**src/rtl/spi_pkg.sv**
```systemverilog
// Shared definitions for the SPI slave.
//   SPI_WIDTH  : default word length in bits
//   SPI_CNT_W  : bit counter width for SPI_WIDTH
//   spi_word_t : one SPI word
package spi_pkg;

  localparam int SPI_WIDTH = 16;
  localparam int SPI_CNT_W = $clog2(SPI_WIDTH);

  typedef logic [SPI_WIDTH-1:0] spi_word_t;

endpackage

```
**src/rtl/spi_slave.sv**
```systemverilog
// Single-clock SPI slave between an external SPI master and the AES cipher
// control logic. CLK is both the system clock and the SPI bit clock. While CS
// is low, one bit per posedge is shifted in on SDI and one bit is shifted out
// on SDO.
//
// Ports
//   CLK        : clock; all logic runs on posedge
//   RST_N      : synchronous active-low reset
//   CS         : chip select, active-low; high = idle / abort the current word
//   SDI        : serial data in, sampled on posedge CLK
//   SDO        : serial data out, registered; lags tx_sr by one cycle
//   DATA_IN    : word to transmit
//   DATA_OUT   : last completely received word, held until the next one
//   data_valid : load qualifier for DATA_IN
//   done_flag  : one-cycle pulse when DATA_OUT has just been updated
//
// Load qualifier: data_valid is sampled only on load cycles, which are every
// idle cycle (CS=1) and the word-end cycle. On a load cycle, data_valid=1
// loads DATA_IN into the transmit register and data_valid=0 loads zeros.
// Neither DATA_IN nor data_valid has any effect mid-word. There is no ready
// signal: the slave always accepts the qualifier on a load cycle.
//
// Configuration macro SPI_LSB_FIRST_EN: when defined, both directions are LSB
// first. When undefined (default), both directions are MSB first. Timing is
// identical in both builds.
module spi_slave
  import spi_pkg::*;
#(
  parameter int WIDTH = SPI_WIDTH
) (
  input  logic             CLK,
  input  logic             RST_N,
  input  logic             CS,
  input  logic             SDI,
  output logic             SDO,
  input  logic [WIDTH-1:0] DATA_IN,
  output logic [WIDTH-1:0] DATA_OUT,
  input  logic             data_valid,
  output logic             done_flag
);

  localparam int CNT_W = $clog2(WIDTH);
  localparam logic [CNT_W-1:0] LAST_BIT = CNT_W'(WIDTH - 1);

  logic [WIDTH-1:0] rx_sr;
  logic [WIDTH-1:0] tx_sr;
  logic [CNT_W-1:0] bit_cnt;

  logic [WIDTH-1:0] rx_next;
  logic [WIDTH-1:0] tx_shift;
  logic             tx_bit;
  logic [WIDTH-1:0] tx_load;

  // Bit-order dependent shift paths.
`ifdef SPI_LSB_FIRST_EN
  assign rx_next  = {SDI, rx_sr[WIDTH-1:1]};
  assign tx_bit   = tx_sr[0];
  assign tx_shift = tx_sr >> 1;
`else
  assign rx_next  = {rx_sr[WIDTH-2:0], SDI};
  assign tx_bit   = tx_sr[WIDTH-1];
  assign tx_shift = tx_sr << 1;
`endif

  assign tx_load = data_valid ? DATA_IN : '0;

  always_ff @(posedge CLK) begin
    if (!RST_N) begin
      rx_sr     <= '0;
      tx_sr     <= '0;
      bit_cnt   <= '0;
      DATA_OUT  <= '0;
      done_flag <= 1'b0;
      SDO       <= 1'b0;
    end else if (CS) begin
      // Idle or abort: any partial word is dropped and rx_sr keeps its value.
      // The transmit register is reloaded every idle cycle, so the first bit
      // is ready on the edge where CS falls.
      bit_cnt   <= '0;
      tx_sr     <= tx_load;
      SDO       <= 1'b0;
      done_flag <= 1'b0;
    end else begin
      rx_sr <= rx_next;
      SDO   <= tx_bit;
      if (bit_cnt == LAST_BIT) begin
        // Word end. Publish the full word, including the bit sampled on this
        // edge. Reload tx so the next word can follow without a CS gap.
        DATA_OUT  <= rx_next;
        done_flag <= 1'b1;
        bit_cnt   <= '0;
        tx_sr     <= tx_load;
      end else begin
        done_flag <= 1'b0;
        bit_cnt   <= bit_cnt + 1'b1;
        tx_sr     <= tx_shift;
      end
    end
  end

endmodule

```
**config.mk**
```make
export PLATFORM = ihp-sg13g2
export DESIGN_NAME = spi_slave
export DESIGN_NICKNAME = d
export VERILOG_FILES = /design/src/rtl/spi_pkg.sv /design/src/rtl/spi_slave.sv
export SDC_FILE = /design/constraint.sdc
export NUM_CORES = 1
export LEC_CHECK = 0
export BUFFER_PORTS_ARGS = -buffer_cell sg13g2_buf_4
export CORE_AREA = 20 20 156 159
export CTS_BUF_LIST = sg13g2_buf_8
export DETAILED_ROUTE_END_ITERATION = 7
export DIE_AREA = 0 0 176 179
export MAX_ROUTING_LAYER = Metal4
export SLEW_MARGIN = 20
export SYNTH_ARGS = -nofsm -noshare
export SYNTH_HDL_FRONTEND = slang
export SYNTH_SLANG_ARGS = --single-unit
```
**constraint.sdc**
```tcl
create_clock -name CLK -period 1.8 [get_ports CLK]
set_input_delay 0.09 -clock CLK [delete_from_list [all_inputs] [get_ports CLK]]
set_output_delay 0.09 -clock CLK [all_outputs]
set_load 0.02 [all_outputs]
```
# Word-level counts from Yosys, hierarchy flattened
# Cells that the tools add are included.
[classes] n_bitwise=2 n_eq_ne=1 muxes=4 add_sub_neg=1 reduce_logical=3
[ops] operator="$mux W16" count=3
[ops] operator="$add A4 B1 Y4 const B" count=1
[ops] operator="$eq A4 B4 Y1 const B" count=1
[ops] operator="$reduce_or A3 Y1" count=1
[ops] operator="$not A1 Y1" count=2
[ops] operator="$reduce_and A2 Y1" count=1
[ops] operator="$reduce_or A2 Y1" count=1
[ops] operator="$mux W1" count=1
[word_totals] elab_cells=17 out_inout_bits=18 input_bits=21 regBits=53

# Logic depth before layout (Yosys ltp)
# Gate-level depths: netlist of the first run.
[depth] ltp_word=3 mapped_depth=5 mapped_depth_nobuf=3

# Least setup slack after synthesis of the first run
# Ideal clock, no wire load.
[synth_timing] path_kind="reg2reg" startpoint="register bit_cnt[1]" endpoint="register DATA_OUT[10]" arrival_time_ps=682 synth_period_minus_slack_ps=809 setup_time_ps=126 required_ps=1674 path_stages_with_launch=6 slack_ps=991 n_path_buf=2 path_cell_list="dfrbpq_1 and4_1 buf_8 buf_16 nand3b_1 a21oi_1"
[synth_via] elab_chain_len=2
[synth_rtl] item="start, declared" line="spi_slave.sv:47" text="logic [CNT_W-1:0] bit_cnt;"
[synth_rtl] item="start signal, assigned" line="spi_slave.sv:95" text="bit_cnt <= bit_cnt + 1'b1;"
[synth_rtl] item="$eq A4 B4 Y1" line="spi_slave.sv:86" text="if (bit_cnt == LAST_BIT) begin"
[synth_rtl] item="$reduce_and A2 Y1 (no source line)"
[synth_rtl] item="end signal, assigned" line="spi_slave.sv:89" text="DATA_OUT <= rx_next;"
[synth_rtl] item="end, declared" line="spi_slave.sv:37" text="output logic [WIDTH-1:0] DATA_OUT,"
# No other way between the ends.
# A chain may end at the register's enable or synchronous reset.

# Worst setup path after layout of the first run
[layout_timing] startpoint="register bit_cnt[1]" endpoint="register tx_sr[9]"
[layout_via] elab_chain_len=3
[layout_rtl] item="$eq A4 B4 Y1" line="spi_slave.sv:86"
[layout_rtl] item="$mux W16" line="spi_slave.sv:86"
[layout_rtl] item="$mux W16" line="spi_slave.sv:75" text="end else if (CS) begin"
[layout_rtl] item="end signal, assigned" line="spi_slave.sv:80" text="tx_sr <= tx_load;"
[layout_rtl] item="end signal, assigned" line="spi_slave.sv:92" text="tx_sr <= tx_load;"
[layout_rtl] item="end signal, assigned" line="spi_slave.sv:96" text="tx_sr <= tx_shift;"
[layout_rtl] item="end, declared" line="spi_slave.sv:46" text="logic [WIDTH-1:0] tx_sr;"
# No other way between the ends.

==> results of run 1 <==
==> per-stage QoR <==
stage | setup slack [ns] | total power, W | hold WS, ns | utilization, %
CTS | 0.625 | 0.00240 | 0.0793 | 30.4
global route | 0.515 | 0.00246 | 0.0668 | 30.4
detailed placement | 0.635 | 0.00174 | 0.247 | 29.2
floorplan | 0.991 | 0.00170 | 0.189 | -
finish | 0.635 | 0.00238 | 0.0886 | 30.4
global placement | 0.681 | 0.00174 | 0.244 | 29.2
==> registers in the layout (all words and copies together) (netlist names) <==
register and flops:
rx_sr 15, done_flag 1, SDO 1, tx_sr 16, DATA_OUT 16, bit_cnt 4
==> worst max-delay path by stage <==
stage	start	to	cells past startpoint
4_1_cts	bit_cnt[1]	tx_sr[9]	5
3_5_place_dp	bit_cnt[1]	tx_sr[9]	5
2_1_floorplan	bit_cnt[1]	DATA_OUT[10]	5
5_1_grt	bit_cnt[1]	DATA_OUT[9]	5
6_report	bit_cnt[1]	tx_sr[9]	5
3_3_place_gp	bit_cnt[1]	tx_sr[9]	5
==> metal layers <==
layer   track usage, %  vias up  wire length, um  part of all wire [%]
Metal5               -        -                0                     0
Metal3            5.26       18             3220                    43
Metal1               -     1059                -                     -
Metal4               0        0               53                  0.71
Metal2            8.84      799             4210                    56
==> Yosys cell counts <==
cell | n | area, sq um
a21oi_1 | 31 | 281
nand2b_1 | 16 | 145
inv_1 | 2 | 10.9
buf_2 | 6 | 54.4
xor2_1 | 2 | 29.0
buf_1 | 11 | 79.8
o21ai_1 | 46 | 417
buf_16 | 2 | 90.7
nand3b_1 | 16 | 203
buf_4 | 2 | 29.0
nor3_1 | 1 | 9.07
nand3_1 | 1 | 9.07
nor2_1 | 5 | 36.3
and3_1 | 15 | 191
dfrbpq_1 | 53 | 2600
nand2b_2 | 1 | 14.5
buf_8 | 3 | 70.8
tiehi | 1 | 7.26
nand2_1 | 31 | 225
xnor2_1 | 1 | 14.5
and4_1 | 2 | 29.0
nand4_1 | 1 | 10.9
==> layout make-up <==
type,instances,area (sq um)
Inverter,2,10.9
Sequential cell,53,2600
Fill cell,1258,12900
Tie cell,53,385
Clock inverter,3,16.3
Clock buffer,9,212
Timing Repair Buffer,70,784
Multi-Input combinational cell,169,1610
==> power by group through the flow <==
stage	clock (W)	sequential (W)	combinational (W)
final	0.000651	0.00162	0.000108
after global routing	0.000719	0.00162	0.000122
after CTS	0.000677	0.00162	0.000108
after detailed placement	0	0.00163	0.000107
after global placement	0	0.00163	0.000106
after floorplan	0	0.00163	0.0000690
==> cells by family (layout without fill, tap and decap cells) <==
group                     count (synthesis)  count (layout)  synth area share (%)
AOI/OAI and AO/OA                        77              77                  15.3
xor gates and xnor gates                  3               3                 0.956
buffers and inverters                    26              84                  7.37
DFF                                      53              53                  57.0
other                                     1              53                 0.159
and+or+nand+nor                          89              89                  19.2
==> worst max-delay path: cells and delay by family, from the launching register on <==
kind / cells / cell delay (ns)
AOI/OAI and AO/OA: 1 / 0.11
buffers and inverters: 2 / 0.34
and+or+nand+nor: 2 / 0.37
DFF: 1 / 0.22
==> impl_metrics.toml, run 1 <==
[floorplanning]
pin_count = 39
start_util_pct = 24.6
coreArea_sq_um = 18500
num_rows = 36
dieArea_sq_um = 31500
die_h_um = 179
nWellTaps = 0
die_w_um = 176

[power_and_ir_drop]
p_leak_nw = 823
p_sw_w = 0.000340
netSwitchingFraction_pct = 14.3
p_per_area_nw_per_um2 = 423
ir_worst_vdd_uv = 5810
seqPwrFrac_pct = 68.1
combPwrFrac_pct = 4.6
internal_power_w = 0.00204
power_frac_clock_pct = 27.4

[drt]
drc = 0
ant_nets = 0
dr_total_vias = 1876
drt-total-wl_um = 7480
viasPerCell = 5.23
dr.pass1.iters = 4
wl_per_cell_um = 20.8
drt_iter0_markers = 61

[cells_and_area]
final_cells = 359
mostFrequentLayoutCells = "dfrbpq_1, tiehi, o21ai_1, buf_4, buf_1"
area_delta_synth_final_pct = 23.4
nets = 379
diodes = 0
design_area_sq_um = 5620
drive_above_1_share_pct = 13.4

[placed_design]
io_buffers = 38
dpl.hpwl_um = 5970
gp_congestion = 0.594
place_area_sq_um = 5390
dp_cells = 347

[setup_path]
cp.required_ns = 1.85
rr_worst_depth = 5
crit_fanout = 8
r2r_start = "bit_cnt[1]"
cp_data_arrival_time_ns = 1.21
crit_type = "reg -> reg"
worstReg2RegEnd = "tx_sr[9]"
cp-end-kind = "flop"
r2r_slack_ns = 0.64
crit_slowest_cell = "nand4_1"
cpPeakStageDelay_ns = 0.25
path_cells = "nand4_1, nand2b_2, buf_1, buf_1, o21ai_1"
crit_top_cell = "buf_1"
cp-start-kind = "flop"

[sta]
period_minus_slack_ns = 1.16
fin_tns_setup_ns = 0
hold_violations = 0
post-route-period-util_pct = 64.7
final_max_slew_viol_count = 0
drv_fanout = 0
setup_viol = 0
worst_slew_pin_slew_ns = 0.235
clock-skew-final_ns = 0.00249
fmax_mhz = 859
rsz0062_at_grt = "false"
max_slew_margin_pct = 90.6

[yosys]
synth-seq-cells = 53
yosys_warnings = 1
netlist_area_sq_um = 4550
synth_cell_types = 22
synth-seq-area-share_pct = 57.0
synthCells = 249
avgSynthCellArea_sq_um = 18.3

[clocking]
clock_latency_ns = 0.17
cts_hold_buffers = 0
cts_resized = 0
cts_made_buffers = 9
clock-sinks = 53
path_clk_slew_ns = 0.03
htreeDepth = 3
root_buffer = "buf_8"
clock_path_buffers = 2
cts_tree = "built"
post-cts-setup-buffers = 0

[global_route]
grtUsageTotal_pct = 4.76
grt_pass1_wl_um = 12000
grt_pass1_vias = 1959
grt_antenna_before_repair = 0
grt-ovfl-total = 0
grt_max_degree = 9

[min_path]
hold_path_depth = 2
hold_start = "DATA_IN[0]"
hold_class = "in -> reg"
hold_end = "tx_sr[0]"

[run]
maxCapViolations = 0

[run_status]
status = "finished clean"
No activity file was read; power rests on OpenSTA's default activity.
==> inputs of run 2 (changes only) <==
Clock period 1.8 ns to 1.1 ns, I/O delays scaled along.
==> impl_metrics.toml, run 2 (synthesis gave the netlist of run 1 again) <==
[drt]
dr_total_vias = 1891
dr.pass1.iters = 4
drt_iter0_markers = 69
viasPerCell = 5.17
drt-total-wl_um = 7560
ant_nets = 0
drc = 0
wl_per_cell_um = 20.6

[floorplanning]
die_h_um = 179
nWellTaps = 0
start_util_pct = 24.6
dieArea_sq_um = 31500
num_rows = 36
pin_count = 39
coreArea_sq_um = 18500
die_w_um = 176

[clocking]
post-cts-setup-buffers = 0
cts_made_buffers = 9
htreeDepth = 3
path_clk_slew_ns = 0.03
cts_tree = "built"
clock_path_buffers = 2
clock_latency_ns = 0.18
cts_hold_buffers = 0
clock-sinks = 53
cts_resized = 0
root_buffer = "buf_8"

[global_route]
grt-ovfl-total = 0
grt_pass1_vias = 1981
grt_pass1_wl_um = 12200
grt_antenna_before_repair = 0
use_metal3_pct = 5.12
grtUsagemetal4_pct = 0
metal2_usage_pct = 9.40
grtUsageTotal_pct = 4.87
grt_max_degree = 9
top_usage_layer = "Metal2"

[cells_and_area]
mostFrequentLayoutCells = "dfrbpq_1, tiehi, o21ai_1, buf_4, buf_1"
final_core_util_pct = 30.8
diodes = 0
fillers = 1251
area_delta_synth_final_pct = 25.1
top_regs = "DATA_OUT x16, tx_sr x16, rx_sr x15"
nets = 386
drive_above_1_share_pct = 15.0

[setup_path]
crit_fanout = 8
cp-start-kind = "flop"
cp.required_ns = 1.15
cpPeakStageDelay_ns = 0.28
path_cells = "and4_1, buf_2, nand3b_1, a21oi_1"
cp-end-kind = "flop"
critical_path_cell_count = 4
crit_type = "reg -> reg"
cp_data_arrival_time_ns = 1.06
rr_worst_depth = 4
path_buf_inv = 1
crit_slowest_cell = "and4_1"
path_delay_family = "simple AND/OR/NAND/NOR gates"

[power_and_ir_drop]
ir_worst_vdd_uv = 11500
p_leak_nw = 820
p_per_area_nw_per_um2 = 683

[min_path]
hold_class = "in -> reg"
hold_path_depth = 2

[sta]
clock-skew-final_ns = 0.00150
setup_viol = 0
rsz0062_at_grt = "false"
worst_slew_pin_slew_ns = 0.182
fin_tns_setup_ns = 0
final_max_slew_viol_count = 0
drv_fanout = 0
fmax_mhz = 990
max_slew_margin_pct = 92.7
hold_violations = 0
period_minus_slack_ns = 1.01
post-route-period-util_pct = 91.8

[placed_design]
dpl.hpwl_um = 6050
gp_congestion = 0.596
io_buffers = 38

[run]
maxCapViolations = 0

[run_status]
status = "finished clean"
run 2: cell types whose count changed in the layout (fill, tap and decap cells not counted), sizes merged:
| cell | change |
|---|---|
| buf | +7 |
run 2: metal layers:
layer / up-vias / routed length (um)
Metal5: - / 0
Metal4: 0 / 70
Metal3: 18 / 3130
Metal2: 800 / 4360
Metal1: 1073 / -
run 2: layout make-up:
type / instances / area, sq um / area share (%)
clock inverter: 3 / 16.3 / 0.287
timing repair buffer: 77 / 862 / 15.1
inverter: 2 / 10.9 / 0.191
sequential: 53 / 2600 / 45.6
multi-input combinational: 169 / 1610 / 28.3
clock buffer: 9 / 212 / 3.73
tie: 53 / 385 / 6.75
run 2: where the power goes:
part / internal, W / total, W / switching, W
clock: 0.000610 / 0.00106 / 0.000449
sequential: 0.00264 / 0.00265 / 0.00000809
combinational: 0.0000859 / 0.000182 / 0.0000957
total: 0.00334 / 0.00389 / 0.000553
run 2: worst paths after layout:
check             start  slack, ns          end
max          bit_cnt[0]       0.09  DATA_OUT[7]
min          DATA_IN[0]       0.04     tx_sr[0]
max reg2reg  bit_cnt[0]       0.09  DATA_OUT[7]
min reg2reg   tx_sr[15]       0.25          SDO
run 2: through the flow:
| step | hold slack [ns] | area (sq um) | setup WS (ns) | total power [W] | std cells |
|---|---|---|---|---|---|
| final | 0.0418 | 5700 | 0.0903 | 0.00389 | 366 |
| after global routing | 0.0245 | 5700 | 0.00711 | 0.00401 | 366 |
| after CTS | 0.0311 | 5700 | 0.0681 | 0.00393 | 366 |
| after detailed placement | 0.224 | 5470 | 0.0832 | 0.00286 | 354 |
| after global placement | 0.225 | 5470 | 0.142 | 0.00285 | 354 |
| after floorplan | 0.154 | 4930 | 0.291 | 0.00279 | 301 |
==> inputs of run 3 (changes only) <==
Settings changed: CORE_AREA 20 20 156 159 to 20 20 196 129, DIE_AREA 0 0 176 179 to 0 0 216 149.
==> impl_metrics.toml, run 3 (synthesis gave the netlist of run 1 again) <==
[setup_path]
rr_worst_depth = 5
cp_data_arrival_time_ns = 1.07
crit_fanout = 8
cp-start-kind = "flop"
crit_type = "reg -> reg"
cp.required_ns = 1.14
cp-end-kind = "flop"

[drt]
drc = 0
dr_total_vias = 1949
wl_metal4_um = 150
metal3_wirelength_um = 3820
ant_nets = 0
dr.pass1.iters = 4
drt_iter0_markers = 102
wl_per_cell_um = 21.5
drt-total-wl_um = 7950
wl_metal2_um = 3980
viasPerCell = 5.28

[power_and_ir_drop]
p_per_area_nw_per_um2 = 683
ir_worst_vdd_uv = 16200
power.total_w = 0.00391
p_leak_nw = 828

[sta]
fin_tns_setup_ns = 0
drv_fanout = 0
clock-skew-final_ns = 0.00313
post-route-period-util_pct = 93.6
worst_slack_ns = 0.0703
hold_violations = 0
hold_ws_ns = 0.0433
max_slew_margin_pct = 93.5
fmax_mhz = 971
rsz0062_at_grt = "false"
setup_viol = 0
final_max_slew_viol_count = 0
worst_slew_pin_slew_ns = 0.163
period_minus_slack_ns = 1.03

[cells_and_area]
multi_input_area_sq_um = 1610
nets = 389
register_area_sq_um = 2600
area_delta_synth_final_pct = 25.6
drive_above_1_share_pct = 15.4
diodes = 0
mostFrequentLayoutCells = "dfrbpq_1, tiehi, o21ai_1, buf_4, buf_1"
fillers = 1251
top_regs = "DATA_OUT x16, tx_sr x16, rx_sr x15"

[clocking]
clock_path_buffers = 2
cts_tree = "built"
post-cts-setup-buffers = 0
clock-sinks = 53
htreeDepth = 3
cts_made_buffers = 9
cts_hold_buffers = 0
root_buffer = "buf_8"
path_clk_slew_ns = 0.03
clock_latency_ns = 0.18

[floorplanning]
start_util_pct = 24.5
die_h_um = 149
num_rows = 28
pin_count = 39
die_w_um = 216
coreArea_sq_um = 18600
nWellTaps = 0
dieArea_sq_um = 32200

[global_route]
grt_antenna_before_repair = 0
grt_pass1_wl_um = 13000
grt-ovfl-total = 0
grt_pass1_vias = 2114
grtUsageTotal_pct = 4.97
grt_max_degree = 9

[min_path]
hold_path_depth = 2
hold_class = "in -> reg"

[placed_design]
io_buffers = 38
dpl.hpwl_um = 6240
place_ws_ns = 0.103
gp_congestion = 0.608

[run]
maxCapViolations = 0

[run_status]
status = "finished clean"
==> run 3: critical path, stage by stage, from the launching register on <==
cell and delay (ns):
dfrbpq_1 0.23, and4_1 0.22, buf_2 0.14, buf_2 0.15, o21ai_1 0.08, o21ai_1 0.06
==> run 3: timing repair <==
item | in CTS | in global routing
gates resized for setup | 0 | 1
setup endpoints to repair | 0 | 1
hold endpoints to repair | 0 | 0
==> run 3: metal layers <==
metal   global-route usage (%)  part of all wire, %  vias up
Metal5                       -                    0        -
Metal4                       0                  1.9        0
Metal3                    6.02                   48       22
Metal2                    8.52                   50      845
Metal1                       -                    -     1082
==> run 3: layout make-up <==
cell class,instances,area share (%)
Sequential cell,53,45.4
Inverter,2,0.190
Tie cell,53,6.73
Timing Repair Buffer,80,15.5
Multi-Input combinational cell,169,28.2
Clock inverter,3,0.286
Clock buffer,9,3.71
==> run 3: final timing paths <==
| kind | startpoint | endpoint | slack [ns] |
|---|---|---|---|
| setup / recovery | bit_cnt[1] | tx_sr[8] | 0.07 |
| setup reg to reg | bit_cnt[1] | tx_sr[8] | 0.07 |
| hold / removal | DATA_IN[0] | tx_sr[0] | 0.04 |
| hold reg to reg | tx_sr[15] | SDO | 0.25 |
==> run 3: stage by stage <==
stage / util, % / instance area, sq um / std cells
after floorplan: - / 4930 / 301
after global placement: 29.5 / 5480 / 356
after detailed placement: 29.5 / 5490 / 357
after CTS: 30.7 / 5720 / 369
after global routing: 30.8 / 5720 / 369
final: 30.8 / 5720 / 369
==> run 3: where the power goes <==
| group | total [W] | switching, W | internal [W] |
|---|---|---|---|
| clock network | 0.00107 | 0.000460 | 0.000610 |
| registers | 0.00265 | 0.00000884 | 0.00264 |
| logic | 0.000185 | 0.0000967 | 0.0000882 |
